`src/rtl/jtcop_bus_resp_if.sv`:
```
// jtcop_bus_resp_if
// Bus-side signals between the 68000 address decoder and the bus-cycle responder.
//   master : the CPU/decoder side; drives strobes, selects, SDRAM ok lines and cpu_cen,
//            and receives DTACKn, act_stb, bus_err and busy.
//   slave  : the responder side (jtcop_bus_resp).
interface jtcop_bus_resp_if;
  logic       cpu_cen;
  logic       ASn;
  logic       UDSn;
  logic       LDSn;
  logic       RnW;
  logic       rom_cs;
  logic       sysram_cs;
  logic       fast_cs;
  logic       rom_ok;
  logic       ram_ok;
  logic [3:0] act_cs;
  logic       DTACKn;
  logic [3:0] act_stb;
  logic       bus_err;
  logic       busy;

  modport master (
    output cpu_cen, ASn, UDSn, LDSn, RnW, rom_cs, sysram_cs, fast_cs,
           rom_ok, ram_ok, act_cs,
    input  DTACKn, act_stb, bus_err, busy
  );

  modport slave (
    input  cpu_cen, ASn, UDSn, LDSn, RnW, rom_cs, sysram_cs, fast_cs,
           rom_ok, ram_ok, act_cs,
    output DTACKn, act_stb, bus_err, busy
  );
endinterface

```
`src/rtl/jtcop_bus_resp.sv`:
```
// jtcop_bus_resp
// Bus-cycle responder for the main 68000: turns decoder chip-selects into DTACKn
// with the proper wait states, converts write-action selects into one-clk pulses
// and raises a sticky bus error on hung or unmapped cycles.
// Ports:
//   rst  : asynchronous, active-high reset
//   clk  : system clock
//   bus  : jtcop_bus_resp_if.slave (strobes, selects, ok lines, cpu_cen in;
//          DTACKn, act_stb, bus_err, busy out; all outputs registered)
// Parameters:
//   WAIT_FAST : cpu_cen pulses to wait before acknowledging internal regions (0-3)
//   TIMEOUT   : clk cycles allowed in a wait state before a forced acknowledge
module jtcop_bus_resp #(
  parameter int WAIT_FAST = 0,
  parameter int TIMEOUT   = 255
) (
  input logic            rst,
  input logic            clk,
  jtcop_bus_resp_if.slave bus
);

  typedef enum logic [2:0] {
    ST_IDLE      = 3'd0,
    ST_DECODE    = 3'd1,
    ST_WAIT_FAST = 3'd2,
    ST_WAIT_SLOW = 3'd3,
    ST_ACK       = 3'd4
  } state_t;

  localparam logic [1:0] WF_LAST = 2'(WAIT_FAST - 1);
  localparam logic [7:0] TO_LIM  = 8'(TIMEOUT);

  state_t     state_q, state_d;
  logic [7:0] cnt_q, cnt_d;
  logic [1:0] fcnt_q, fcnt_d;
  logic       sel_rom_q, sel_rom_d;
  logic       sel_ram_q, sel_ram_d;
  logic       dtack_n_q, dtack_n_d;
  logic       busy_q, busy_d;
  logic       bus_err_q, bus_err_d;
  logic [3:0] act_stb_q, act_stb_d;

  logic       ds_act;
  logic       ok_sel;
  logic [7:0] cnt_inc;
  logic       to_hit;

  assign ds_act  = ~bus.UDSn | ~bus.LDSn;
  // Only the ok line belonging to the latched region may end a slow wait;
  // with no latched select nothing can, so the cycle runs into the timeout.
  assign ok_sel  = (sel_rom_q & bus.rom_ok) | (sel_ram_q & bus.ram_ok);
  assign cnt_inc = cnt_q + 8'd1;
  assign to_hit  = (cnt_inc == TO_LIM);

  // Next-state and registered-output decode
  always_comb begin
    state_d   = state_q;
    cnt_d     = cnt_q;
    fcnt_d    = fcnt_q;
    sel_rom_d = sel_rom_q;
    sel_ram_d = sel_ram_q;
    bus_err_d = bus_err_q;
    act_stb_d = 4'b0000;
    case (state_q)
      ST_IDLE: begin
        cnt_d  = 8'd0;
        fcnt_d = 2'd0;
        if (!bus.ASn && ds_act) begin
          state_d = ST_DECODE;
          // The pulse is produced only on the IDLE->DECODE step, so a cycle
          // can never emit more than one, whatever the data strobes do later.
          if (!bus.RnW) begin
            act_stb_d = bus.act_cs;
          end else begin
            act_stb_d = 4'b0000;
          end
        end else begin
          state_d = ST_IDLE;
        end
      end
      ST_DECODE: begin
        if (bus.ASn) begin
          state_d = ST_IDLE;
        end else if (bus.rom_cs || bus.sysram_cs) begin
          sel_rom_d = bus.rom_cs;
          sel_ram_d = bus.sysram_cs;
          state_d   = ST_WAIT_SLOW;
        end else if (bus.fast_cs) begin
          sel_rom_d = 1'b0;
          sel_ram_d = 1'b0;
          state_d   = (WAIT_FAST == 0) ? ST_ACK : ST_WAIT_FAST;
        end else begin
          sel_rom_d = 1'b0;
          sel_ram_d = 1'b0;
          state_d   = ST_WAIT_SLOW;
        end
      end
      ST_WAIT_FAST: begin
        if (bus.ASn) begin
          state_d = ST_IDLE;
        end else begin
          cnt_d = cnt_inc;
          if (bus.cpu_cen) begin
            fcnt_d = fcnt_q + 2'd1;
          end else begin
            fcnt_d = fcnt_q;
          end
          if (bus.cpu_cen && (fcnt_q == WF_LAST)) begin
            state_d = ST_ACK;
          end else if (to_hit) begin
            state_d   = ST_ACK;
            bus_err_d = 1'b1;
          end else begin
            state_d = ST_WAIT_FAST;
          end
        end
      end
      ST_WAIT_SLOW: begin
        if (bus.ASn) begin
          state_d = ST_IDLE;
        end else begin
          cnt_d = cnt_inc;
          // cnt_q is still zero in the entry clk: an ok seen there may be left
          // over from the previous access and is not trusted.
          if ((cnt_q != 8'd0) && ok_sel) begin
            state_d = ST_ACK;
          end else if (to_hit) begin
            state_d   = ST_ACK;
            bus_err_d = 1'b1;
          end else begin
            state_d = ST_WAIT_SLOW;
          end
        end
      end
      ST_ACK: begin
        if (bus.ASn) begin
          state_d = ST_IDLE;
        end else begin
          state_d = ST_ACK;
        end
      end
      default: begin
        state_d = ST_IDLE;
      end
    endcase
    dtack_n_d = (state_d != ST_ACK);
    busy_d    = (state_d != ST_IDLE);
  end

  // State, counters and output registers
  always_ff @(posedge clk or posedge rst) begin
    if (rst) begin
      state_q   <= ST_IDLE;
      cnt_q     <= 8'd0;
      fcnt_q    <= 2'd0;
      sel_rom_q <= 1'b0;
      sel_ram_q <= 1'b0;
      dtack_n_q <= 1'b1;
      busy_q    <= 1'b0;
      bus_err_q <= 1'b0;
      act_stb_q <= 4'b0000;
    end else begin
      state_q   <= state_d;
      cnt_q     <= cnt_d;
      fcnt_q    <= fcnt_d;
      sel_rom_q <= sel_rom_d;
      sel_ram_q <= sel_ram_d;
      dtack_n_q <= dtack_n_d;
      busy_q    <= busy_d;
      bus_err_q <= bus_err_d;
      act_stb_q <= act_stb_d;
    end
  end

  assign bus.DTACKn  = dtack_n_q;
  assign bus.busy    = busy_q;
  assign bus.bus_err = bus_err_q;
  assign bus.act_stb = act_stb_q;

endmodule

```
`src/flat_wrapper.sv`:
```
// flat-port wrapper written by rule: the top's interface ports become plain ports
module jtcop_bus_resp_flat 
#(
  parameter int WAIT_FAST = 0,
  parameter int TIMEOUT   = 255
)
  (rst, clk, bus_cpu_cen, bus_ASn, bus_UDSn, bus_LDSn, bus_RnW, bus_rom_cs, bus_sysram_cs, bus_fast_cs, bus_rom_ok, bus_ram_ok, bus_act_cs, bus_DTACKn, bus_act_stb, bus_bus_err, bus_busy);
  jtcop_bus_resp_if bus_i ();
  input logic rst;
  input logic clk;
  input wire logic [$bits(bus_i.cpu_cen)-1:0] bus_cpu_cen;
  input wire logic [$bits(bus_i.ASn)-1:0] bus_ASn;
  input wire logic [$bits(bus_i.UDSn)-1:0] bus_UDSn;
  input wire logic [$bits(bus_i.LDSn)-1:0] bus_LDSn;
  input wire logic [$bits(bus_i.RnW)-1:0] bus_RnW;
  input wire logic [$bits(bus_i.rom_cs)-1:0] bus_rom_cs;
  input wire logic [$bits(bus_i.sysram_cs)-1:0] bus_sysram_cs;
  input wire logic [$bits(bus_i.fast_cs)-1:0] bus_fast_cs;
  input wire logic [$bits(bus_i.rom_ok)-1:0] bus_rom_ok;
  input wire logic [$bits(bus_i.ram_ok)-1:0] bus_ram_ok;
  input wire logic [$bits(bus_i.act_cs)-1:0] bus_act_cs;
  output wire logic [$bits(bus_i.DTACKn)-1:0] bus_DTACKn;
  output wire logic [$bits(bus_i.act_stb)-1:0] bus_act_stb;
  output wire logic [$bits(bus_i.bus_err)-1:0] bus_bus_err;
  output wire logic [$bits(bus_i.busy)-1:0] bus_busy;
  assign bus_i.cpu_cen = bus_cpu_cen;
  assign bus_i.ASn = bus_ASn;
  assign bus_i.UDSn = bus_UDSn;
  assign bus_i.LDSn = bus_LDSn;
  assign bus_i.RnW = bus_RnW;
  assign bus_i.rom_cs = bus_rom_cs;
  assign bus_i.sysram_cs = bus_sysram_cs;
  assign bus_i.fast_cs = bus_fast_cs;
  assign bus_i.rom_ok = bus_rom_ok;
  assign bus_i.ram_ok = bus_ram_ok;
  assign bus_i.act_cs = bus_act_cs;
  assign bus_DTACKn = bus_i.DTACKn;
  assign bus_act_stb = bus_i.act_stb;
  assign bus_bus_err = bus_i.bus_err;
  assign bus_busy = bus_i.busy;
  jtcop_bus_resp #(.WAIT_FAST(WAIT_FAST), .TIMEOUT(TIMEOUT)) u_core (.rst(rst), .clk(clk), .bus(bus_i));
endmodule
```
`config.mk`:
```
export PLATFORM = asap7
export DESIGN_NAME = jtcop_bus_resp_flat
export DESIGN_NICKNAME = d
export VERILOG_FILES = /design/src/rtl/jtcop_bus_resp_if.sv /design/src/rtl/jtcop_bus_resp.sv /design/src/flat_wrapper.sv
export SDC_FILE = /design/constraint.sdc
export NUM_CORES = 1
export LEC_CHECK = 0
export ABC_AREA = 1
export BUFFER_PORTS_ARGS = -buffer_cell BUFx2_ASAP7_75t_R
export CAP_MARGIN = 40
export CORE_MARGIN = 1
export CORE_UTILIZATION = 45
export CORNER = TC
export CTS_CLUSTER_SIZE = 14
export DETAILED_ROUTE_END_ITERATION = 12
export PLACE_DENSITY = 0.67
export SETUP_SLACK_MARGIN = 5.0
export SKIP_LAST_GASP = 1
export SYNTH_ARGS = -nofsm -noshare
export SYNTH_HDL_FRONTEND = slang
export SYNTH_SLANG_ARGS = --single-unit
```
`constraint.sdc`:
```
# times in ps, capacitances in fF
create_clock -name clk -period 290 [get_ports clk]
set_input_delay 72.5 -clock clk [delete_from_list [all_inputs] [get_ports clk]]
set_output_delay 72.5 -clock clk [all_outputs]
set_load 2 [all_outputs]
```
==> impl_results.md, run 1 <==
- WL final: 349 um
- Fin Hold WS: 34.7 ps
- Placed Cells: 255
- M3 WL: 173 um
- CTS clk-pin slew, worst paths: 34 ps
- Yosys Warn Count: 1
- Max clock buf depth: 2
- Largest cells by area after synthesis: DFFASRHQNx1 41%, INVx1 7.5%, OAI21x1 5.7%
- Critical path data required time: 322 ps
- Post-synthesis compound-gate area fraction: 17.7%
- Max-Slew Margin vs Limit: 75.8%
- Worst vdd ir: 0.00254 V
- Post-Synthesis Cell Area: 20.4 um2
- Clock latency on the worst-skew pair: 46 ps
- Post-Syn Area per Cell: 0.129 um2
- Antenna Cells: 0
- Unrepaired setup endpoints after global routing: no
- Most common cell after layout, fill and taps aside: INVx1
- Crit path launch type: flip-flop
- Crit path time final: 267 ps
- Die span in y: 8.73 um
- Num CTS Buffers: 3
- Crit Path Category: flip-flop to flip-flop
- Final setup fails: 0
- CTS H-tree depth: 1
- Critical path's top delay family: simple AND/OR/NAND/NOR gates
- Slew of the pin with the lowest slew margin: 77.6 ps
- Simple-gate portion of the synthesized area: 31.1%
- CTS tree: done
- Pwr/cell area: 11,000 mW/mm2
- Xor and xnor fraction of the mapped netlist area: 0.787%
- GRT Total Usage: 6.01%
- WL M2: 134 um
- Post-Place Setup Slack: 21.7 ps
- # DRC: 0
- Fmax: 3750 MHz
- R2R Setup Slk: 23 ps
- Final Skew: 3.83 ps
- Final Hold Vio Count: 0
- Io pins: 23
- Setup ws final: 23.4 ps
- LEAKAGE: 17.5 nW
- CP Buf/Inv Count: 1
- Commonest cells after routing, fill and taps aside: 35 x INVx1, 25 x BUFx2, 22 x DFFASRHQNx1, 22 x TIEHIx1
- M4 wire length: 28 um
- Die width: 8.73 um
- CP max stage delay: 86 ps
- CP endpoint kind: flip-flop
- Non-Filler Instances: 258
- Clock sinks: 22
- Global placement routability congestion: 0.534
- CP max FO: 6
- Post-CTS Setup Bufs: 0
- Share of the synthesized area in the top cell type: 40.9%
- CTS Root Cell: BUFx2
- Adder-Cell Fraction of Synth Area: 0%
- Rows: 24
- CP max stage cell: DFFASRHQNx1
- Buffers on Ports: 22
- Outcome: complete, no violations
- Sequential area share after synthesis: 40.9%
- Hold Path Class: input port to asynchronous set/reset pin
- Yosys top cell by area: DFFASRHQNx1
- Vias: 1,408
- Avg Vias per Cell: 5.46
- Largest net degree at the start of global routing: 12
- Nets: 228
- DP HPWL: 306 um
- Core ar.: 43.4 um2
- Tcrit/Tclk final: 91.9%
- Largest family of logic cells by synthesized area: simple AND/OR/NAND/NOR gates
- Final ANT Viol Nets: 0
- Cts hold-fix bufs: 0
- Max-slew violations: 0
- Crit path cell chain: NOR2x1 > AND2x2 > NAND2x2 > NAND2x2 > INVx4 > NAND2x2 > AOI21x1 > OAI21x1 > NAND2x2
- Die Area: 76.2 um2
- Layout area overhead: 22.6%
- Critical Path Most Common Cell: NAND2x2
- Arr. time, crit path: 299 ps
- Max_cap viols: 0
- DR pass1 iterations: 2
- Fraction of layout instances using a drive strength above 1: 27.1%
- Post-CTS Resized: 0
- First-pass GRT wire length: 590 um
- Grt total ovfl: 0
- Setup TNS: 0 ps
- Synthesized netlist cell count: 158
- Total power: 0.000275 W
- Initial drt markers: 6
- Cell variety after synth: 29
- Vias in the first global route: 1,366
- Synth Register Bits: 22
- Wire per inst: 1.35 um
- Starting Density: 47.0%
metrics by stage:
step	utilization, %	instance area, um2
6_report	57.6	25.0
3_3_place_gp	57.1	24.8
4_1_cts	57.6	25.0
3_5_place_dp	57.1	24.8
5_1_grt	57.6	25.0
2_1_floorplan	-	21.3
final cells by class:
cell class | count | area [um2]
clock buffer | 3 | 0.219
timing repair buffer | 29 | 2.22
tie | 22 | 0.962
fill | 247 | 18.4
tap | 48 | 1.40
sequential | 22 | 8.34
inverter | 38 | 1.75
multi-input combinational | 96 | 10.1
sequential cells by signal, indices dropped and copies added (netlist names):
name,flops
u_core.bus.bus_err,1
u_core.sel_ram_q,1
u_core.bus.DTACKn,1
u_core.fcnt_q,2
u_core.sel_rom_q,1
u_core.bus.busy,1
u_core.cnt_q,8
u_core.bus.act_stb,4
u_core.state_q,3
cells in the mapped netlist:
library cell,instances
AND2x2,7
AND2x4,1
AND3x1,12
AO21x1,9
AO22x1,1
AO32x1,1
AOI211x1,1
AOI21x1,4
AOI22x1,2
BUFx6f,1
DFFASRHQNx1,22
INVx1,35
INVx2,1
INVx3,1
INVx4,1
NAND2x1,12
NAND2x2,5
NAND3x1,3
NOR2x1,12
NOR2x2,2
NOR3x1,2
OA211x2,1
OA21x2,2
OAI21x1,10
OAI22x1,1
OR2x2,3
OR3x1,4
TIEHIx1,1
XNOR2x2,1
per-layer routing:
metal | global-route usage [%] | vias to the layer above | part of all wire (%)
M3 | 12.2 | 64 | 50
M6 | 0 | 0 | 0
M1 | - | 577 | -
M5 | 1.91 | 0 | 3.4
M2 | 12.8 | 754 | 38
M7 | 0 | - | 0
M4 | 2.31 | 13 | 8.0
where the power goes:
part / internal (W) / total (W) / leakage, nW / switching (W)
clock: 0.0000109 / 0.0000356 / 0.205 / 0.0000248
sequential: 0.0000886 / 0.000103 / 3.40 / 0.0000141
combinational: 0.0000574 / 0.000136 / 13.9 / 0.0000788
cell families after synthesis:
group | Yosys count
and+or+nand+nor | 63
AOI/OAI and AO/OA | 32
xor gates and xnor gates | 1
other | 1
DFF | 22
buffers and inverters | 39
final timing paths:
| kind | from | cells after the start | endpoint |
|---|---|---|---|
| worst max register to register | u_core.cnt_q[4]$_DFFE_PP0P_ | 9 | u_core.bus.busy$_DFF_PP0_ |
| worst max-delay path | u_core.cnt_q[4]$_DFFE_PP0P_ | 9 | u_core.bus.busy$_DFF_PP0_ |
| worst min-delay path | rst | 2 | u_core.bus.act_stb[1]$_DFF_PP0_ |
| max in group asynchronous | rst | 3 | u_core.bus.DTACKn$_DFF_PP1_ |
| min in group clk | bus_act_cs[2] | 2 | u_core.bus.act_stb[2]$_DFF_PP0_ |
| worst min register to register | u_core.bus.bus_err$_DFFE_PP0P_ | 1 | u_core.bus.bus_err$_DFFE_PP0P_ |
No activity file was read; power rests on OpenSTA's default activity.
==> run 2, diff against run 1 <==
- RECOVER_POWER: unset -> 100
==> impl_results.md, run 2 (synthesis gave the netlist of run 1 again) <==
- Crit path launch type: flip-flop
- Cts hold-fix bufs: 0
- Final Hold Vio Count: 0
- Worst vdd ir: 0.00252 V
- Core ar.: 43.4 um2
- Area of the multi-input gates: 10.0 um2
- Max clock buf depth: 2
- LEAKAGE: 17.2 nW
- Total power: 0.000273 W
- Max-slew violations: 0
- Vias in the first global route: 1,366
- R2R Setup Slk: 18 ps
- RR Endpoint: u_core.cnt_q[3]$_DFFE_PP0P_
- First-pass GRT wire length: 590 um
- DR pass1 iterations: 2
- Rows: 24
- CP endpoint: u_core.cnt_q[3]$_DFFE_PP0P_
- Setup crit start: u_core.state_q[2]$_DFF_PP0_
- Final setup fails: 0
- CTS tree: done
- Most common cell after layout, fill and taps aside: INVx1
- Clock share of power: 13.1%
- Vias: 1,409
- Nets: 228
- Fraction of layout instances using a drive strength above 1: 26.2%
- CTS Root Cell: BUFx2
- Global placement routability congestion: 0.534
- Crit Path Category: flip-flop to flip-flop
- Grt total ovfl: 0
- Initial drt markers: 6
- Sw power: 0.000117 W
- Wire per inst: 1.35 um
- Pwr/cell area: 11,000 mW/mm2
- CP max FO: 6
- Avg Vias per Cell: 5.46
- CP endpoint kind: flip-flop
- Gate power share: 49.3%
- Gr busiest metal: M2
- GRT M4 Usage: 2.31%
- Grt M3 use: 12.2%
- Post-CTS Setup Bufs: 0
- Crit path time final: 272 ps
- Sw Ratio: 43.0%
- Register area: 8.34 um2
- Arr. time, crit path: 303 ps
- R2r startpoint: u_core.state_q[2]$_DFF_PP0_
- Unrepaired setup endpoints after global routing: no
- Die width: 8.73 um
- Cell internal pwr: 0.000156 W
- WL final: 349 um
- Max FFs per register: 8
- # DRC: 0
- Die span in y: 8.73 um
- Grt M2 use: 12.8%
- Critical path data required time: 320 ps
- R2r worst-path depth: 7
- Layout area overhead: 22.0%
- Slew of the pin with the lowest slew margin: 75.8 ps
- Setup TNS: 0 ps
- Part of the power in registers: 37.6%
- Top reg by flops: u_core.cnt_q
- Commonest cells after routing, fill and taps aside: 36 x INVx1, 29 x BUFx2, 22 x DFFASRHQNx1, 22 x TIEHIx1, 13 x NAND2x1
- Clock sinks: 22
- Fmax: 3670 MHz
- Clock latency on the worst-skew pair: 46 ps
- DP HPWL: 306 um
- Post-CTS Resized: 0
- Io pins: 23
- Setup ws final: 17.5 ps
- Num CTS Buffers: 3
- Max_cap viols: 0
- Starting Density: 47.0%
- Final Skew: 3.84 ps
- Post-Place Setup Slack: 21.7 ps
- Max-Slew Margin vs Limit: 76.3%
- CTS clk-pin slew, worst paths: 35 ps
- Hold Path Class: input port to asynchronous set/reset pin
- CTS H-tree depth: 1
- Antenna Cells: 0
- Buffers on Ports: 22
- Outcome: complete, no violations
- Final ANT Viol Nets: 0
- Largest net degree at the start of global routing: 12
- Die Area: 76.2 um2
- GRT Total Usage: 6.01%
- # fillers: 251
- Tcrit/Tclk final: 94.0%
-- run 2: per-layer routing --
layer / vias up / part of all wire [%] / wire length, um
M1: 577 / - / -
M2: 750 / 38 / 133
M3: 69 / 50 / 173
M6: 0 / 0 / 0
M5: 0 / 3.4 / 12
M7: - / 0 / 0
M4: 13 / 8.3 / 29
-- run 2: critical path, stage by stage (launching register included) --
cell and delay [ps]:
DFFASRHQNx1 76, INVx1 23, OR2x2 31, NOR2x1 18, INVx1 29, NAND2x1 30
AO21x1 22, OA211x2 26
-- run 2: metrics by stage --
stage	std cells	hold slack (ps)	instance area (um2)	utilization (%)
final	258	34.3	24.9	57.3
after floorplan	179	53.6	21.3	-
after global placement	255	56.7	24.8	57.1
after global routing	258	30.6	24.9	57.3
after detailed placement	255	56.0	24.8	57.1
after CTS	258	33.5	25.0	57.6
-- run 2: final cells by class --
| cell class | instances | share of cell area, % |
|---|---|---|
| tap | 48 | 5.63 |
| clock buffer | 3 | 0.880 |
| multi-input combinational | 96 | 40.4 |
| inverter | 38 | 6.98 |
| sequential | 22 | 33.5 |
| timing repair buffer | 29 | 8.68 |
| tie | 22 | 3.87 |
-- run 2: how the worst min path moves through the flow --
stage,from,end,depth (start not counted)
after floorplan,u_core.bus.bus_err$_DFFE_PP0P_,u_core.bus.bus_err$_DFFE_PP0P_,1
after global placement,u_core.bus.bus_err$_DFFE_PP0P_,u_core.bus.bus_err$_DFFE_PP0P_,1
after detailed placement,u_core.bus.bus_err$_DFFE_PP0P_,u_core.bus.bus_err$_DFFE_PP0P_,1
after CTS,bus_act_cs[2],u_core.bus.act_stb[2]$_DFF_PP0_,2
after global routing,bus_act_cs[2],u_core.bus.act_stb[2]$_DFF_PP0_,2
final,rst,u_core.bus.act_stb[1]$_DFF_PP0_,2
-- run 2: power by group through the flow --
stage | combinational [W] | sequential [W] | clock, W
final | 0.000135 | 0.000103 | 0.0000357
after global routing | 0.000142 | 0.000104 | 0.0000396
after CTS | 0.000137 | 0.000103 | 0.0000372
after detailed placement | 0.000136 | 0.000105 | 0
after global placement | 0.000135 | 0.000105 | 0
after floorplan | 0.000107 | 0.000105 | 0
==> run 3, diff against run 2 <==
- ABC_AREA: 1 -> 0
- ABC_CLOCK_PERIOD_IN_PS: unset -> 290
==> impl_results.md, run 3 <==
- Sw power: 0.000109 W
- Fin Hold WS: 33.0 ps
- Clock sinks: 22
- Layout area overhead: 25.0%
- CP endpoint kind: flip-flop
- Post-Place Setup Slack: 26.7 ps
- Post-Synthesis Cell Area: 17.7 um2
- WL M2: 110 um
- Area after DPL: 21.8 um2
- Max-slew violations: 0
- Setup ws final: 21.2 ps
- Rows: 22
- Cell variety after synth: 29
- Synthesized netlist cell count: 124
- WL final: 306 um
- Global placement routability congestion: 0.478
- Cell internal pwr: 0.000157 W
- M3 WL: 156 um
- Antenna Cells: 0
- Post-CTS Resized: 0
- Crit path launch type: flip-flop
- Largest cells by area after synthesis: DFFASRHQNx1 47%, INVx1 5.2%, AOI211x1 3.9%
- Grt total ovfl: 0
- Clock share of power: 18.3%
- Sequential area share after synthesis: 47.0%
- Io pins: 23
- Crit Path Category: flip-flop to flip-flop
- Sw Ratio: 41.0%
- Max-Slew Margin vs Limit: 57.2%
- Synth Register Bits: 22
- Worst vdd ir: 0.00285 V
- Final Skew: 4.41 ps
- Max clock buf depth: 2
- Die span in y: 8.28 um
- Utilization after layout: 60.1%
- Outcome: complete, no violations
- Hold Path Class: input port to flip-flop
- Die Area: 68.5 um2
- Slew of the pin with the lowest slew margin: 137 ps
- Part of the power in registers: 35.1%
- Vias in the first global route: 1,219
- DP HPWL: 252 um
- Yosys top cell by area: DFFASRHQNx1
- Fmax: 3720 MHz
- Yosys Warn Count: 1
- Core ar.: 36.9 um2
- Cell area after layout: 22.2 um2
- M4 wire length: 20 um
- Primary FF master, synth: DFFASRHQNx1
- Unrepaired setup endpoints after global routing: no
- GRT Total Usage: 5.97%
- Most instantiated cells after synthesis: 22 x DFFASRHQNx1, 21 x INVx1, 8 x NAND2x1, 8 x OR3x1, 7 x AND3x1
- Share of the synthesized area in the top cell type: 47.0%
- Buffers on Ports: 22
- Post-Syn Area per Cell: 0.143 um2
- Commonest cells after routing, fill and taps aside: 27 x BUFx2, 22 x DFFASRHQNx1, 22 x TIEHIx1, 21 x INVx1
- CP max FO: 5
- Clock latency on the worst-skew pair: 48 ps
- Arr. time, crit path: 305 ps
- Final Hold Vio Count: 0
- Critical path data required time: 326 ps
- CTS H-tree depth: 1
- Num CTS Buffers: 3
- Final setup fails: 0
- First-pass GRT wire length: 515 um
- LEAKAGE: 15.0 nW
- Vias: 1,266
- Initial drt markers: 20
- Setup TNS: 0 ps
- CTS Root Cell: BUFx2
- Cts hold-fix bufs: 0
- Final ANT Viol Nets: 0
- Share of flip-flops with an asynchronous set or reset: 100%
- Nets: 191
- Largest net degree at the start of global routing: 17
- Avg Vias per Cell: 5.81
- Max_cap viols: 0
- Gate power share: 46.6%
- Most common cell after layout, fill and taps aside: BUFx2
- Tcrit/Tclk final: 92.7%
- Fraction of layout instances using a drive strength above 1: 30.5%
- # DRC: 0
- Crit path time final: 269 ps
- Top-count cell post-synth: DFFASRHQNx1
- Max FFs per register: 8
- DR pass1 iterations: 2
- Die width: 8.28 um
- Top reg by flops: u_core.cnt_q
- Pwr/cell area: 12,000 mW/mm2
- Starting Density: 48.1%
- Wire per inst: 1.40 um
- Post-CTS Setup Bufs: 0
- CTS tree: done
- CTS clk-pin slew, worst paths: 36 ps
## run 3: cell types whose count changed after synthesis, moves of 4 or more
cell,delta
NOR2x1,-10
AND3x1,-5
AND4x1,+4
OAI21x1,-4
NAND2x2,-4
AO21x1,-5
INVx1,-14
OR3x1,+4
NAND2x1,-4
## run 3: final cells by class
cell class / instances / area [um2]
tie: 22 / 0.962
sequential: 22 / 8.34
fill: 217 / 14.7
clock buffer: 4 / 0.394
timing repair buffer: 27 / 2.01
multi-input combinational: 77 / 8.21
tap: 44 / 1.28
inverter: 22 / 0.977
## run 3: power by group through the flow
stage                     sequential (W)  clock [W]  combinational (W)
after floorplan                0.0000902          0           0.000108
after global placement         0.0000957          0           0.000123
after detailed placement       0.0000957          0           0.000125
after CTS                      0.0000933  0.0000492           0.000125
after global routing           0.0000940  0.0000520           0.000130
final                          0.0000932  0.0000485           0.000124
## run 3: routing by layer
metal	share of wire [%]	GRT usage, %	vias to the layer above
M1	-	-	503
M2	36	12.1	682
M3	51	12.2	62
M4	6.5	1.72	19
M5	5.9	3.09	0
M6	0	0	0
M7	0	0	-
## run 3: final timing paths
check,startpoint,end,slack (ps),depth (start not counted)
setup / recovery,u_core.cnt_q[3]$_DFFE_PP0P_,u_core.bus.busy$_DFF_PP0_,21,5
hold / removal,bus_act_cs[2],u_core.bus.act_stb[2]$_DFF_PP0_,33,2
setup reg to reg,u_core.cnt_q[3]$_DFFE_PP0P_,u_core.bus.busy$_DFF_PP0_,21,5
hold reg to reg,u_core.fcnt_q[1]$_DFFE_PP0P_,u_core.fcnt_q[1]$_DFFE_PP0P_,67,1
max in group asynchronous,rst,u_core.bus.bus_err$_DFFE_PP0P_,159,3
min in group asynchronous,rst,u_core.bus.act_stb[1]$_DFF_PP0_,50,2
## run 3: metrics by stage
stage               total power, W  cells
global route              0.000276    218
global placement          0.000219    214
CTS                       0.000268    218
floorplan                 0.000198    145
finish                    0.000265    218
detailed placement        0.000221    214
## run 3: critical path: stages, from the launching register on
cell	delay, ps
DFFASRHQNx1	82
OR3x1	36
OR5x1	68
AOI211x1	21
AO211x2	32
OR3x2	17
## run 3: kinds of logic (layout without fill, tap and decap cells)
family          count (synthesis)  after routing  synth area share (%)
flops                          22             22                  47.0
simple gates                   47             47                  24.7
other cells                     1             22                 0.247
compound gates                 29             29                  20.8
buf+inv                        24             53                  6.33
xor+xnor                        1              1                 0.904
